[config.mk]
export PLATFORM = ihp-sg13g2
export DESIGN_NAME = alu_exec_unit
export DESIGN_NICKNAME = d
export VERILOG_FILES = /design/src/rtl/alu_exec_unit.sv
export SDC_FILE = /design/constraint.sdc
export NUM_CORES = 1
export LEC_CHECK = 0
export BUFFER_PORTS_ARGS = -buffer_cell sg13g2_buf_2
export CAP_MARGIN = 20
export CORE_UTILIZATION = 49
export DETAILED_ROUTE_END_ITERATION = 12
export GPL_TIMING_DRIVEN = 0
export PLACE_DENSITY_LB_ADDON = 0.12
export SLEW_MARGIN = 30
export SYNTH_ARGS = -nofsm -noshare
export SYNTH_HDL_FRONTEND = slang
export SYNTH_SLANG_ARGS = --single-unit
[constraint.sdc]
create_clock -name clk -period 0.9 [get_ports clk]
set_input_delay 0.045 -clock clk [delete_from_list [all_inputs] [get_ports clk]]
set_output_delay 0.045 -clock clk [all_outputs]
set_load 0.02 [all_outputs]
[src/rtl/alu_exec_unit.sv]
// Request-side sequencer for the 8-bit ALU: register file, operand staging, result select, writeback.
// Optional EXEC_ZERO_FLAG_EN adds a registered zero_flag output updated on each writeback.
module alu_exec_unit #(
  parameter int          NREGS     = 4,
  parameter logic [7:0]  RESET_VAL = 8'h00,
  localparam int         AW        = $clog2(NREGS)
) (
  input  logic          clk,
  input  logic          rst_n,
  input  logic          req_valid,
  output logic          req_ready,
  input  logic [2:0]    req_op,
  input  logic [AW-1:0] req_rd,
  input  logic [AW-1:0] req_rs1,
  input  logic [AW-1:0] req_rs2,
  output logic [7:0]    alu_a,
  output logic [7:0]    alu_b,
  input  logic [7:0]    alu_out0,
  input  logic [7:0]    alu_out1,
  input  logic [7:0]    alu_out2,
  input  logic [7:0]    alu_out3,
  input  logic [7:0]    alu_out4,
  input  logic [7:0]    alu_out5,
  input  logic [7:0]    alu_out6,
  input  logic [7:0]    alu_out7,
  output logic          wb_valid,
  output logic [AW-1:0] wb_rd,
  output logic [7:0]    wb_data,
  input  logic          ld_en,
  input  logic [AW-1:0] ld_addr,
  input  logic [7:0]    ld_data,
`ifdef EXEC_ZERO_FLAG_EN
  output logic          zero_flag,
`endif
  input  logic [AW-1:0] rd_sel,
  output logic [7:0]    rd_data
);

  typedef enum logic [1:0] {
    ST_IDLE = 2'd0,
    ST_EXEC = 2'd1,
    ST_WB   = 2'd2
  } state_t;

  state_t        state_r, state_s;
  logic          req_ready_r, wb_valid_r, accept_s;
  logic [2:0]    op_r;
  logic [AW-1:0] rd_r;
  logic [7:0]    op_a_r, op_b_r, res_r, res_s;
  logic [7:0]    regs_r [NREGS];

  assign accept_s  = (state_r == ST_IDLE) && req_valid;
  assign req_ready = req_ready_r;
  assign wb_valid  = wb_valid_r;
  assign wb_rd     = rd_r;
  assign wb_data   = res_r;
  assign alu_a     = op_a_r;
  assign alu_b     = op_b_r;
  assign rd_data   = regs_r[rd_sel];

  // Next-state decode for the IDLE -> EXEC -> WB sequence.
  always_comb begin
    state_s = state_r;
    case (state_r)
      ST_IDLE: begin
        if (req_valid) state_s = ST_EXEC;
        else           state_s = ST_IDLE;
      end
      ST_EXEC: state_s = ST_WB;
      ST_WB:   state_s = ST_IDLE;
      default: state_s = ST_IDLE;
    endcase
  end

  // Result-bus select by latched opcode.
  always_comb begin
    res_s = 8'h00;
    case (op_r)
      3'd0:    res_s = alu_out0;
      3'd1:    res_s = alu_out1;
      3'd2:    res_s = alu_out2;
      3'd3:    res_s = alu_out3;
      3'd4:    res_s = alu_out4;
      3'd5:    res_s = alu_out5;
      3'd6:    res_s = alu_out6;
      3'd7:    res_s = alu_out7;
      default: res_s = 8'h00;
    endcase
  end

  // State, handshake outputs and operand/result staging.
  always_ff @(posedge clk or negedge rst_n) begin
    if (!rst_n) begin
      state_r     <= ST_IDLE;
      req_ready_r <= 1'b1;
      wb_valid_r  <= 1'b0;
      op_r        <= 3'd0;
      rd_r        <= '0;
      op_a_r      <= 8'h00;
      op_b_r      <= 8'h00;
      res_r       <= 8'h00;
    end else begin
      state_r     <= state_s;
      // Handshake flags follow the next state so they stay glitch-free flop outputs.
      req_ready_r <= (state_s == ST_IDLE);
      wb_valid_r  <= (state_s == ST_WB);
      if (accept_s) begin
        op_r   <= req_op;
        rd_r   <= req_rd;
        op_a_r <= regs_r[req_rs1];
        op_b_r <= regs_r[req_rs2];
      end
      if (state_r == ST_EXEC) res_r <= res_s;
    end
  end

  // Register file: external load first, writeback last so it wins on a shared address.
  always_ff @(posedge clk or negedge rst_n) begin
    if (!rst_n) begin
      for (int i = 0; i < NREGS; i++) regs_r[i] <= RESET_VAL;
    end else begin
      if (ld_en) regs_r[ld_addr] <= ld_data;
      if (state_r == ST_WB) regs_r[rd_r] <= res_r;
    end
  end

`ifdef EXEC_ZERO_FLAG_EN
  logic zero_flag_r;
  assign zero_flag = zero_flag_r;

  // Zero flag tracks the most recent writeback only.
  always_ff @(posedge clk or negedge rst_n) begin
    if (!rst_n)                 zero_flag_r <= 1'b0;
    else if (state_r == ST_WB)  zero_flag_r <= (res_r == 8'h00);
  end
`endif

endmodule

[ihp-sg13g2_excerpts/config.mk]
# Excerpt of ihp-sg13g2/config.mk
# A value set with ?= is a default, which the design's own settings replace.
export DONT_USE_CELLS += \
sg13g2_lgcp_1 \
sg13g2_sighold \
sg13g2_slgcp_1 \
sg13g2_dfrbp_2
export MIN_ROUTING_LAYER    ?= Metal2
export MAX_ROUTING_LAYER    ?= Metal5
[ihp-sg13g2_excerpts/tech.lef]
# Excerpt of ihp-sg13g2/lef/sg13g2_tech.lef
LAYER Metal2
  TYPE ROUTING ;
  DIRECTION VERTICAL ;
  PITCH 0.48 ;
  WIDTH 0.20 ;
END Metal2
LAYER Metal3
  TYPE ROUTING ;
  DIRECTION HORIZONTAL ;
  PITCH 0.42 ;
  WIDTH 0.20 ;
END Metal3
LAYER Metal4
  TYPE ROUTING ;
  DIRECTION VERTICAL ;
  PITCH 0.48 ;
  WIDTH 0.20 ;
END Metal4
LAYER Metal5
  TYPE ROUTING ;
  DIRECTION HORIZONTAL ;
  PITCH 0.42 ;
  WIDTH 0.20 ;
END Metal5
# Excerpt of ihp-sg13g2/lef/sg13g2_stdcell.lef
SITE CoreSite
  CLASS CORE ;
  SIZE 0.48 BY 3.78 ;
END CoreSite
[ihp-sg13g2_excerpts/setRC.tcl]
# Excerpt of ihp-sg13g2/setRC.tcl
# Resistance in kohm and capacitance in pF, per um of wire. Final timing uses extracted values instead.
set_layer_rc -layer Metal2 -resistance 2.53519E-03 -capacitance 1.69121E-04
set_layer_rc -layer Metal3 -resistance 1.54329E-03 -capacitance 1.82832E-04
set_layer_rc -layer Metal4 -resistance 6.31424E-04 -capacitance 1.66454E-04
set_layer_rc -layer Metal5 -resistance 6.84051E-04 -capacitance 8.57431E-05
set_wire_rc -signal -resistance 2.07259E-03 -capacitance 1.73072E-04
set_wire_rc -clock -resistance 2.48603E-03 -capacitance 1.44812E-04
[ihp-sg13g2_excerpts/cells.lib]
/* An excerpt, not the whole library; the values are those that the flow read. Cells: for some kinds
   of gate, the type with the most total area after synthesis (run 1). Some cells of the worst setup
   path after layout (run 1) are included. Some of that path's arcs have their delay table, in full.
   Of an arc's conditions, only those that set its delay on the path are kept. Further tables are
   examples, with their first few index points only. Everything else is left out. */
/* ihp-sg13g2/lib/sg13g2_stdcell_typ_1p20V_25C.lib */
library (sg13g2_stdcell_typ_1p20V_25C) {
  delay_model : table_lookup;
  capacitive_load_unit (1,pf);
  leakage_power_unit : "1pW";
  time_unit : "1ns";
  voltage_unit : "1V";
  nom_temperature : 25;
  nom_voltage : 1.2;
  operating_conditions (sg13g2_stdcell_typ_1p20V_25C) {
    process : 1;
    temperature : 25;
    voltage : 1.2;
  }
  power_lut_template (POWER_7x7ds1) {
    variable_1 : input_transition_time;
    variable_2 : total_output_net_capacitance;
  }
  lu_table_template (TIMING_DELAY_7x7ds1) {
    variable_1 : input_net_transition;
    variable_2 : total_output_net_capacitance;
  }
  power_lut_template (passive_POWER_7x1ds1) {
    variable_1 : input_transition_time;
  }
  cell (sg13g2_a221oi_1) {
    area : 14.5152;
    pin (Y) {
      direction : "output";
      function : "!((A1*A2)+(B1*B2)+C1)";
      timing () {
        related_pin : "B1";
        timing_sense : negative_unate;
        timing_type : combinational;
        when : "(A1 * !A2 * B2 * !C1)";
        cell_rise (TIMING_DELAY_7x7ds1) {
          index_1 ("0.0186, 0.0966, 0.174, 0.3294, 0.6408, 1.263, 2.5074");
          index_2 ("0.001, 0.0234, 0.039, 0.0648, 0.108, 0.18, 0.3");
          values ( \
            "0.0954356, 0.296232, 0.433787, 0.660945, 1.04095, 1.67418, 2.72955", \
            "0.122105, 0.32595, 0.464102, 0.691878, 1.0722, 1.70558, 2.76193", \
            "0.141586, 0.351917, 0.490416, 0.718543, 1.0994, 1.73289, 2.78956", \
            "0.169938, 0.40228, 0.54362, 0.772564, 1.15366, 1.78748, 2.84372", \
            "0.207464, 0.48954, 0.64349, 0.881386, 1.26593, 1.90095, 2.95675", \
            "0.254606, 0.618826, 0.801697, 1.06937, 1.4767, 2.12261, 3.17955", \
            "0.323366, 0.80188, 1.03714, 1.36095, 1.83484, 2.5348, 3.6255" \
          );
        }
      }
    }
    pin (A1) {
      direction : "input";
      capacitance : 0.00296655;
    }
    pin (A2) {
      direction : "input";
      capacitance : 0.00300247;
    }
    pin (B1) {
      direction : "input";
      capacitance : 0.00292453;
    }
    pin (B2) {
      direction : "input";
      capacitance : 0.00302059;
    }
    pin (C1) {
      direction : "input";
      capacitance : 0.0028559;
    }
  }
  cell (sg13g2_buf_8) {
    area : 23.5872;
    cell_leakage_power : 692.69;
    pin (X) {
      direction : "output";
      function : "A";
    }
    pin (A) {
      direction : "input";
      capacitance : 0.00856578;
    }
  }
  cell (sg13g2_dfrbpq_1) {
    area : 48.9888;
    cell_leakage_power : 510.516;
    pin (Q) {
      direction : "output";
      function : "IQ";
    }
    pin (CLK) {
      direction : "input";
      capacitance : 0.00276968;
      internal_power () {
        rise_power (passive_POWER_7x1ds1) {
          index_1 ("0.0186, 0.0966, 0.174");
          values ( \
            "0.0110468, 0.0106605, 0.0106869" \
          );
        }
      }
    }
    pin (D) {
      direction : "input";
      capacitance : 0.00141962;
    }
    pin (RESET_B) {
      direction : "input";
      capacitance : 0.00508666;
    }
    ff (IQ,IQN) {
      clear : "RESET_B'";
      clocked_on : "CLK";
      next_state : "D";
    }
  }
  cell (sg13g2_mux2_1) {
    area : 18.144;
    cell_leakage_power : 246.339;
    pin (X) {
      direction : "output";
      function : "(!S*A0)+(S*A1)";
      timing () {
        related_pin : "S";
        timing_sense : negative_unate;
        timing_type : combinational;
        when : "(A0 * !A1)";
        cell_fall (TIMING_DELAY_7x7ds1) {
          index_1 ("0.0186, 0.0966, 0.174, 0.3294, 0.6408, 1.263, 2.5074");
          index_2 ("0.001, 0.0234, 0.039, 0.0648, 0.108, 0.18, 0.3");
          values ( \
            "0.138607, 0.204684, 0.240811, 0.299048, 0.395457, 0.555442, 0.821987", \
            "0.171992, 0.237997, 0.274246, 0.332492, 0.428918, 0.58914, 0.855724", \
            "0.193266, 0.259153, 0.295551, 0.353757, 0.450214, 0.610351, 0.876965", \
            "0.223782, 0.289763, 0.326061, 0.384371, 0.480781, 0.640974, 0.90745", \
            "0.268417, 0.334422, 0.370815, 0.429111, 0.525507, 0.685743, 0.952196", \
            "0.330238, 0.396961, 0.433315, 0.491585, 0.588106, 0.748273, 1.01484", \
            "0.412935, 0.481315, 0.517845, 0.576458, 0.672935, 0.833431, 1.0999" \
          );
        }
      }
      internal_power () {
        related_pin : "S";
        rise_power (POWER_7x7ds1) {
          index_1 ("0.0186, 0.0966, 0.174");
          index_2 ("0.001, 0.0234");
          values ( \
            "0.00907677, 0.00945737", \
            "0.00898543, 0.00934673", \
            "0.00895423, 0.00924473" \
          );
        }
      }
    }
    pin (A0) {
      direction : "input";
      capacitance : 0.00278055;
    }
    pin (A1) {
      direction : "input";
      capacitance : 0.00288461;
    }
    pin (S) {
      direction : "input";
      capacitance : 0.00505031;
    }
  }
}
### Use of the excerpt's cells after synthesis (run 1)

Cells by type:

| cell | number | total area (µm²) |
|---|---|---|
| dfrbpq_1 | 64 | 3135.3 |
| mux2_1 | 70 | 1270.1 |
| buf_8 | 9 | 212.3 |
| a221oi_1 | 4 | 58.1 |
| types not in the excerpt (26) | 194 | 2708.4 |
| total | 341 | 7384.2 |

### Cell delays on the worst setup path of the routed design (run 1)

Loads are pin plus wire capacitance. Wire resistance can move a delay away from a plain table lookup.

| start of the path | value |
|---|---|
| kind | reg2reg |
| clock arrival at the launching flip-flop | 0.3294 ns |

Arc by arc:

| cell | timing arc | edge in and out | input wire delay (ns) | slew at the input (ns) | fanout | load capacitance (pF) | cell delay (ns) |
|---|---|---|---|---|---|---|---|
| dfrbpq_2 | CLK -> Q | rise -> rise | 0.0000 | 0.0319 | 1 | 0.0180 | 0.2005 |
| buf_16 | A -> X | rise -> rise | 0.0001 | 0.0491 | 4 | 0.0505 | 0.0803 |
| buf_16 | A -> X | rise -> rise | 0.0004 | 0.0272 | 2 | 0.0221 | 0.0642 |
| buf_16 | A -> X | rise -> rise | 0.0003 | 0.0198 | 3 | 0.0468 | 0.0654 |
| buf_16 | A -> X | rise -> rise | 0.0006 | 0.0250 | 2 | 0.0272 | 0.0642 |
| buf_16 | A -> X | rise -> rise | 0.0007 | 0.0209 | 6 | 0.0372 | 0.0641 |
| mux2_1 | S -> X | rise -> fall | 0.0005 | 0.0229 | 1 | 0.0062 | 0.1559 |
| a221oi_1 | B1 -> Y | fall -> rise | 0.0001 | 0.0428 | 1 | 0.0059 | 0.1479 |
| a22oi_1 | B1 -> Y | rise -> fall | 0.0001 | 0.1408 | 1 | 0.0032 | 0.0851 |

| at the end point | value |
|---|---|
| data arrival time | 1.2597 ns |
| data required time | 1.1036 ns |
| path slack | -0.1561 ns |

==> impl_metrics.tcl, run 1 <==
set metrics [dict create \
    setup_viol 33 \
    drc 0 \
    final_max_slew_viol_count 0 \
    cp-start-kind "register" \
    syn2layout_area_growth_pct 43.00 \
    fin_area_um2 10560 \
    dp_hpwl_mm 13.17 \
    critPathCapture "wb_data[5]" \
    fin_ws_ns -0.1561 \
    clkLatencyLatePin_ns 0.34 \
    placed_cells 483 \
    viasPerCell 6.085 \
    cts_made_buffers 17 \
    synth.avg_cell_area_um2 21.66 \
    p_leak_nw 387.6 \
    ff2ff_path_depth 8 \
    diodes 0 \
    clockRootBuffer "buf_4" \
    grt-ovfl-total 0 \
    ys_types 30 \
    critPathKind "reg -> reg" \
    finClkSkew_ns 0.006507 \
    maxCapViolCount 0 \
    clockBufferDepth 2 \
    total_power_mw 13.90 \
    synth_cells 341 \
    rows 32 \
    p_per_area_nw_per_um2 1317 \
    die_height_um 157.8 \
    synthTopCellsByArea "dfrbpq_1 42%, mux2_1 17%, mux4_1 14%" \
    htree_num_levels 4 \
    rr_endpoint "wb_data[5]" \
    grt_usage_pct 9.397 \
    path_max_fanout 6 \
    finalCriticalPeriod_ns 1.056 \
    place_area_um2 8631 \
    vias 3420 \
    finalNetCount 638 \
    core_um2 14810 \
    hp-class "in -> reg" \
    start_util_pct 49.88 \
    die_w_um 157.8 \
    instances_no_fill 562 \
    ys_seq_area_share_pct 42.46 \
    yosys_warnings 1 \
    final_cell_mix "122 x buf_2, 70 x mux2_1, 52 x buf_1, 42 x buf_8, 35 x dfrbpq_1" \
    grt_max_degree 17 \
    fin_util_pct 71.32 \
    violations "fanout limit, setup timing" \
    fmaxAchievable_mhz 946.9 \
    drtAntennaViolNets 0 \
    cts_num_sinks 64 \
    critPathCaptureType "register" \
    worst_ep_arrival_time_ns 1.26 \
    syn-num-nets 430 \
    fin_crit_sh_pct 117.3 \
    r2r_start "op_r[2]" \
    io_pins 125 \
    die-area_um2 24890 \
    grt_pass1_vias 3592 \
    gp_congestion 0.5906 \
    hold_violations 0 \
    drt-initial-drc-count 186 \
    rsz0062_at_grt "yes" \
    pre_cts_ws_ns -0.6180 \
    grt_pass1_wl_mm 25.42 \
    drtPass1Iterations 4 \
    worst_slew_pin_slew_ns 0.2641 \
    outcome "complete, but fails checks" \
    wirelength_mm 17.60 \
    slew-limit-headroom_pct 89.47 \
    yosys_register_bits 64 \
    clkTransAtPathRegs_ns 0.03 \
    taps 0 \
    final_common_cell "buf_2" \
    required_ns 1.10 \
    vdd_drop_max_mv 21.70 \
    port_buffers 118 \
    antenna_found_initial 0 \
    synth_area_um2 7385 \
    synth.largest_area_cell "dfrbpq_1" \
    drive_above_1_share_pct 44.31 \
    yosysTopAreaCellShare_pct 42.46 \
    post_drt_wl_per_cell_um 31.31 \
    cts_tree "done" \
    worstSetupStartpoint "op_r[2]" \
    drv_fanout 1 \
    regToRegSetupSlack_ns -0.16 \
]
## metrics by stage
step | hold slack, ns | TNS [ns]
3_5_place_dp | 0.2086 | -9.632
2_1_floorplan | 0.1406 | 0
3_3_place_gp | 0.2093 | -10.16
5_1_grt | 0.005595 | -4.239
4_1_cts | 0.003400 | -1.003
6_report | 0.01217 | -2.022
## cells in the mapped netlist
cell      instances
mux2_1           70
dfrbpq_1         64
mux4_1           28
a21oi_1          21
o21ai_1          20
nand2_1          18
inv_1            16
a22oi_1          12
nor2_1           10
buf_8             9
nand2b_1          9
and2_1            8
buf_2             7
buf_4             7
nand3b_1          5
nor2b_1           5
a221oi_1          4
buf_1             4
nor3_1            4
a21o_1            3
buf_16            3
mux2_2            3
nand3_1           3
and3_1            2
and4_1            1
inv_4             1
nand2_2           1
nor2b_2           1
nor4_1            1
or2_1             1
## where the power goes
part / internal [mW] / switching, mW / total (mW)
sequential: 5.63 / 0.699 / 6.33
combinational: 3.11 / 2.09 / 5.20
clock: 1.52 / 0.846 / 2.37
## critical path, stage by stage, from the launching register on
cell	delay (ns)
dfrbpq_2	0.20
buf_16	0.08
buf_16	0.06
buf_16	0.07
buf_16	0.06
buf_16	0.06
mux2_1	0.16
a221oi_1	0.15
a22oi_1	0.09
## sequential cells by signal, indices dropped and copies added (netlist names)
signal,count
req_ready,1
state_r,2
op_r,3
alu_b,8
alu_a,8
regs_r,32
wb_rd,2
wb_data,8
## metal layers
layer	GRT usage, %	share of wire [%]	wire length [um]
Metal5	0	0	0
Metal3	14.98	45	7861
Metal4	0	4.2	731
Metal2	23.54	51	9005
## how the worst min path moves through the flow
stage,endpoint,depth (start not counted),startpoint,slack [ns]
final,wb_data[5],4,alu_out2[5],0.01
after global routing,regs_r[5],2,rst_n,0.006
after CTS,regs_r[1],4,ld_data[1],0.003
after detailed placement,op_r[0],3,req_op[0],0.21
after global placement,op_r[0],3,req_op[0],0.21
after floorplan,alu_a[0],0,rst_n,0.14
## cell families after synthesis
family	count (synthesis)	synth area share, %
buffers and inverters	47	8.674
AND/OR/NAND/NOR	69	8.305
flip-flops	64	42.46
AO/OA/AOI/OAI	60	8.102
multiplexers	101	32.46
## cell type report
type                            instances  area, um2
Inverter                               17      127.0
Fill cell                             600       4246
Timing Repair Buffer                  189       2313
Clock buffer                           32      500.8
Buffer                                 30      685.8
Sequential cell                        64       3188
Multi-Input combinational cell        230       3745
## what timing repair did
item,CTS,global route
hold buffers,11,2
setup endpoints to repair,50,62
resized for setup,74,62
endpoints found under the hold margin,11,3
pin swaps,7,15
setup buffers,14,21
(Power assumes the default switching activity.)
==> inputs of run 2 (changes only) <==
==> constraint.sdc (replaced) <==
create_clock -name clk -period 0.9 [get_ports clk]
set_input_delay 0 -clock clk [delete_from_list [all_inputs] [get_ports clk]]
set_output_delay 0 -clock clk [all_outputs]
set_load 0.02 [all_outputs]
==> run 2 against run 1 <==
Against the previous run:
- the run still ends with fanout limit, setup timing unresolved
- wire length increased by 4.6%
- clock power about the same
- combinational power is 4.4% lower
- worst hold slack lost 0.00059 ns
- power decreased by 1.6%
- via count up 3.5%
- final area is 1.9% higher
- die area unchanged
- flip-flop and latch count unchanged
- cell count grew 1.8%
- largest power group unchanged
- highest routed layer unchanged
==> impl_metrics.tcl, run 2 (same netlist as run 1, synthesis figures left out) <==
set metrics [dict create \
    critPathCaptureType "register" \
    min_to "wb_data[7]" \
    vias 3540 \
    r2r_start "op_r[2]" \
    grt_pass1_vias 3662 \
    syn2layout_area_growth_pct 45.75 \
    drtAntennaViolNets 0 \
    drc 0 \
    path_max_fanout 6 \
    placed_cells 483 \
    start_util_pct 49.88 \
    finalCriticalPeriod_ns 1.056 \
    rows 32 \
    post_drt_wl_per_cell_um 32.18 \
    final_cell_mix "126 x buf_2, 70 x mux2_1, 44 x dfrbpq_1, 39 x buf_1" \
    port_buffers 118 \
    taps 0 \
    rr_endpoint "wb_data[5]" \
    final_common_cell "buf_2" \
    required_ns 1.10 \
    rsz0062_at_grt "yes" \
    violations "fanout limit, setup timing" \
    dp_hpwl_mm 13.17 \
    clockBufferDepth 2 \
    top_register "regs_r" \
    fin_ws_ns -0.1564 \
    setup_viol 36 \
    hp-class "in -> reg" \
    vdd_drop_max_mv 14.37 \
    cts_made_buffers 17 \
    gp_congestion 0.5906 \
    worst_slew_pin_slew_ns 0.2645 \
    clkTransAtPathRegs_ns 0.03 \
    largest_reg_flops 32 \
    hold_violations 0 \
    fin_util_pct 72.70 \
    outcome "complete, but fails checks" \
    regArea_um2 3172 \
    drt-initial-drc-count 203 \
    p_leak_nw 378.8 \
    clockRootBuffer "buf_4" \
    slew-limit-headroom_pct 89.45 \
    p_per_area_nw_per_um2 1271 \
    die-area_um2 24890 \
    cts_tree "done" \
    fmaxAchievable_mhz 946.6 \
    antenna_found_initial 0 \
    cts_num_sinks 64 \
    finClkSkew_ns 0.006404 \
    final_max_slew_viol_count 0 \
    fin_crit_sh_pct 117.4 \
    htree_num_levels 4 \
    tns_ns -2.037 \
    fill_cells 582 \
    grt_usage_pct 9.801 \
    finalNetCount 648 \
    core_um2 14810 \
    clkLatencyLatePin_ns 0.34 \
    multi_input_area_um2 3749 \
    grt_max_degree 17 \
    ff2ff_path_depth 8 \
    maxCapViolCount 0 \
    io_pins 125 \
    wirelength_mm 18.41 \
    drv_fanout 1 \
    hp-start "alu_out1[7]" \
    drive_above_1_share_pct 41.96 \
    min_path_cells 4 \
    viasPerCell 6.189 \
    cp-start-kind "register" \
    die_w_um 157.8 \
    critPathKind "reg -> reg" \
    worst_ep_arrival_time_ns 1.26 \
    drtPass1Iterations 4 \
    grt_pass1_wl_mm 26.52 \
    diodes 0 \
    regToRegSetupSlack_ns -0.16 \
    die_height_um 157.8 \
    grt-ovfl-total 0 \
    instances_no_fill 572 \
]
run 2: cell count changes in the layout (fill, tap and decap cells not counted), sizes merged:
cell / before / now
dlygate4sd3: 13 / 37
buf: 238 / 224
run 2: worst max-delay path, stage by stage (launching register included):
cell and delay (ns):
dfrbpq_2 0.20, buf_16 0.08, buf_16 0.06, buf_16 0.07
buf_16 0.06, buf_16 0.06, mux2_1 0.16, a221oi_1 0.15
a22oi_1 0.09
run 2: per-layer routing:
metal | routed length [um] | vias up | share of wire (%) | global-route usage, %
Metal5 | 0 | - | 0 | 0
Metal4 | 703 | 0 | 3.8 | 0
Metal3 | 7821 | 103 | 42 | 14.86
Metal2 | 9879 | 1651 | 54 | 25.53
Metal1 | - | 1786 | - | -
run 2: power breakdown:
group / total, mW / switching [mW] / internal (mW)
sequential: 6.34 / 0.739 / 5.60
combinational: 4.97 / 2.01 / 2.96
clock: 2.37 / 0.850 / 1.52
run 2: per-stage QoR:
stage	hold slack [ns]	power, mW	area (um2)	setup WS, ns
after global routing	0.01102	14.33	10760	-0.2234
after global placement	0.1643	10.14	8457	-0.1255
after detailed placement	0.1636	10.33	8631	-0.6180
after floorplan	0.09557	8.912	7386	0.009341
final	0.01157	13.68	10760	-0.1564
after CTS	0.0002324	13.23	10250	-0.1596
run 2: worst max path at each step:
stage | startpoint | slack (ns) | cells after the start | end
after floorplan | op_r[2] | 0.009 | 6 | wb_data[1]
after global placement | rst_n | -0.13 | 1 | regs_r[7]
after detailed placement | op_r[2] | -0.62 | 8 | wb_data[5]
after CTS | op_r[2] | -0.16 | 8 | wb_data[5]
after global routing | op_r[2] | -0.22 | 8 | wb_data[5]
final | op_r[2] | -0.16 | 8 | wb_data[5]
run 2: repair_timing:
item	4_1_cts	5_1_grt
hold endpoints to repair	47	3
hold buffers	34	3
endpoints found under the setup margin	42	61
gates resized for setup	61	61
gates cloned	0	0
setup buffers	13	8
pin swaps	7	13
run 2: area by class of cell:
| type | instances | share of cell area [%] |
|---|---|---|
| multi-input cells | 230 | 34.83 |
| flip-flops and latches | 64 | 29.47 |
| repair buffers | 199 | 23.50 |
| plain buffers | 30 | 6.372 |
| clock buffers | 32 | 4.653 |
| inverters | 17 | 1.180 |
==> inputs of run 3 (changes only) <==
GPL_TIMING_DRIVEN = 1   (was 0)
SLEW_MARGIN = 20   (was 30)
==> run 3 against run 2 <==
Against the previous run:
- worst hold slack improved by 0.0042 ns
- first-iteration DRC count is 14% lower
- critical path type unchanged
- the run still ends with fanout limit, setup timing unresolved
- wire length down 11%
- critical path depth decreased by 2
- cell count up 0.35%
- global-route usage down 0.98 points
- non-clock buffer count grew 2
- clock power about the same
- combinational power shrank 17%
- count of clock-buffer cells in the layout stayed put
- sequential power about the same
- critical endpoint is now wb_data[0]
- setup slack improved by 0.090 ns
==> impl_metrics.tcl, run 3 (same netlist as run 1, synthesis figures left out) <==
set metrics [dict create \
    clockRootBuffer "buf_4" \
    regArea_um2 3175 \
    placed_cells 497 \
    slew-limit-headroom_pct 90.37 \
    violations "fanout limit, setup timing" \
    dr.max_layer_used "Metal4" \
    pre_cts_ws_ns -0.04561 \
    htree_num_levels 4 \
    finClkSkew_ns 0.004766 \
    fin_util_pct 67.38 \
    total_power_mw 12.84 \
    dp_hpwl_mm 12.52 \
    drc 0 \
    finalNetCount 650 \
    outcome "complete, but fails checks" \
    rsz0062_at_grt "yes" \
    clkTransAtPathRegs_ns 0.03 \
    final_max_slew_viol_count 0 \
    drv_fanout 1 \
    critPathCaptureType "register" \
    path_max_fanout 6 \
    fmaxAchievable_mhz 1035 \
    instances_no_fill 574 \
    die_height_um 157.8 \
    fill_cells 670 \
    clkLatencyLatePin_ns 0.33 \
    grt_usage_pct 8.823 \
    place_area_um2 8613 \
    required_ns 1.10 \
    wl_metal4_um 396 \
    io_pins 125 \
    largest_reg_flops 32 \
    rows 32 \
    cp-start-kind "register" \
    vdd_drop_max_mv 12.61 \
    cts_made_buffers 17 \
    die_w_um 157.8 \
    worst_slew_pin_slew_ns 0.2415 \
    setup_viol 8 \
    final_common_cell "buf_2" \
    wl_metal3_mm 7.572 \
    grt_max_degree 17 \
    grt-ovfl-total 0 \
    hp-class "in -> reg" \
    clockBufferDepth 2 \
    multi_input_area_um2 3645 \
    viasPerCell 5.925 \
    p_per_area_nw_per_um2 1287 \
    drt-initial-drc-count 174 \
    diodes 0 \
    wl_metal2_mm 8.473 \
    die-area_um2 24890 \
    cts_tree "done" \
    hold_violations 0 \
    p_leak_nw 395.8 \
    drtPass1Iterations 4 \
    tns_ns -0.1755 \
    holdWs_ns 0.01579 \
    start_util_pct 49.88 \
    gp_congestion 0.5935 \
    maxCapViolCount 0 \
    post_drt_wl_per_cell_um 28.64 \
    grt_pass1_wl_mm 24.44 \
    top_register "regs_r" \
    finalCriticalPeriod_ns 0.9661 \
    drive_above_1_share_pct 36.24 \
    fin_ws_ns -0.06606 \
    vias 3401 \
    drtAntennaViolNets 0 \
    taps 0 \
    syn2layout_area_growth_pct 35.09 \
    grt_pass1_vias 3726 \
    fin_area_um2 9976 \
    wirelength_mm 16.44 \
    core_um2 14810 \
    fin_crit_sh_pct 107.3 \
    final_cell_mix "136 x buf_2, 70 x mux2_1, 54 x buf_1, 42 x dfrbpq_1, 36 x dlygate4sd3_1" \
    antenna_found_initial 0 \
    worst_ep_arrival_time_ns 1.17 \
    port_buffers 124 \
    critPathKind "reg -> reg" \
    cts_num_sinks 64 \
]
run 3: cell count changes in the layout (fill, tap and decap cells not counted), sizes merged:
cell	before	now
buf	224	227
dlygate4sd3	37	36
run 3: area by class of cell:
| type | count | share of cell area [%] |
|---|---|---|
| clock buffer | 32 | 5.020 |
| inverter | 17 | 0.9822 |
| multi-input combinational | 230 | 36.54 |
| sequential | 64 | 31.83 |
| timing repair buffer | 231 | 25.63 |
run 3: final timing paths:
kind | from | end | slack (ns) | cells past startpoint
max reg2reg | op_r[2] | wb_data[0] | -0.07 | 6
min reg2reg | alu_a[0] | alu_a[0] | 0.31 | 1
max | op_r[2] | wb_data[0] | -0.07 | 6
max in group asynchronous | rst_n | regs_r[23] | 0.13 | 5
min | alu_out5[4] | wb_data[4] | 0.02 | 5
min in group asynchronous | rst_n | regs_r[16] | 0.29 | 2
run 3: repair_timing:
| item | CTS | global route |
|---|---|---|
| setup buffers | 1 | 8 |
| gates resized for setup | 4 | 36 |
| setup endpoints to repair | 22 | 49 |
| cloned | 0 | 0 |
| endpoints found under the hold margin | 49 | 2 |
| hold buffers | 33 | 3 |
| pin swaps | 0 | 11 |
run 3: report_power, final:
part           internal (mW)  total (mW)  switching (mW)
clock                   1.52        2.36           0.835
sequential              5.60        6.36           0.755
combinational           2.39        4.12            1.73
run 3: per-layer routing:
| metal | track usage (%) | up-vias |
|---|---|---|
| Metal3 | 14.95 | 65 |
| Metal2 | 20.97 | 1546 |
| Metal1 | - | 1790 |
| Metal5 | 0 | - |
| Metal4 | 0 | 0 |
run 3: worst max-delay path, cell delays in order, from the launching register on:
cell and delay [ns]:
dfrbpq_2 0.23, buf_1 0.10, buf_8 0.07, mux2_2 0.17
a22oi_1 0.09, a21o_1 0.12, a22oi_1 0.05
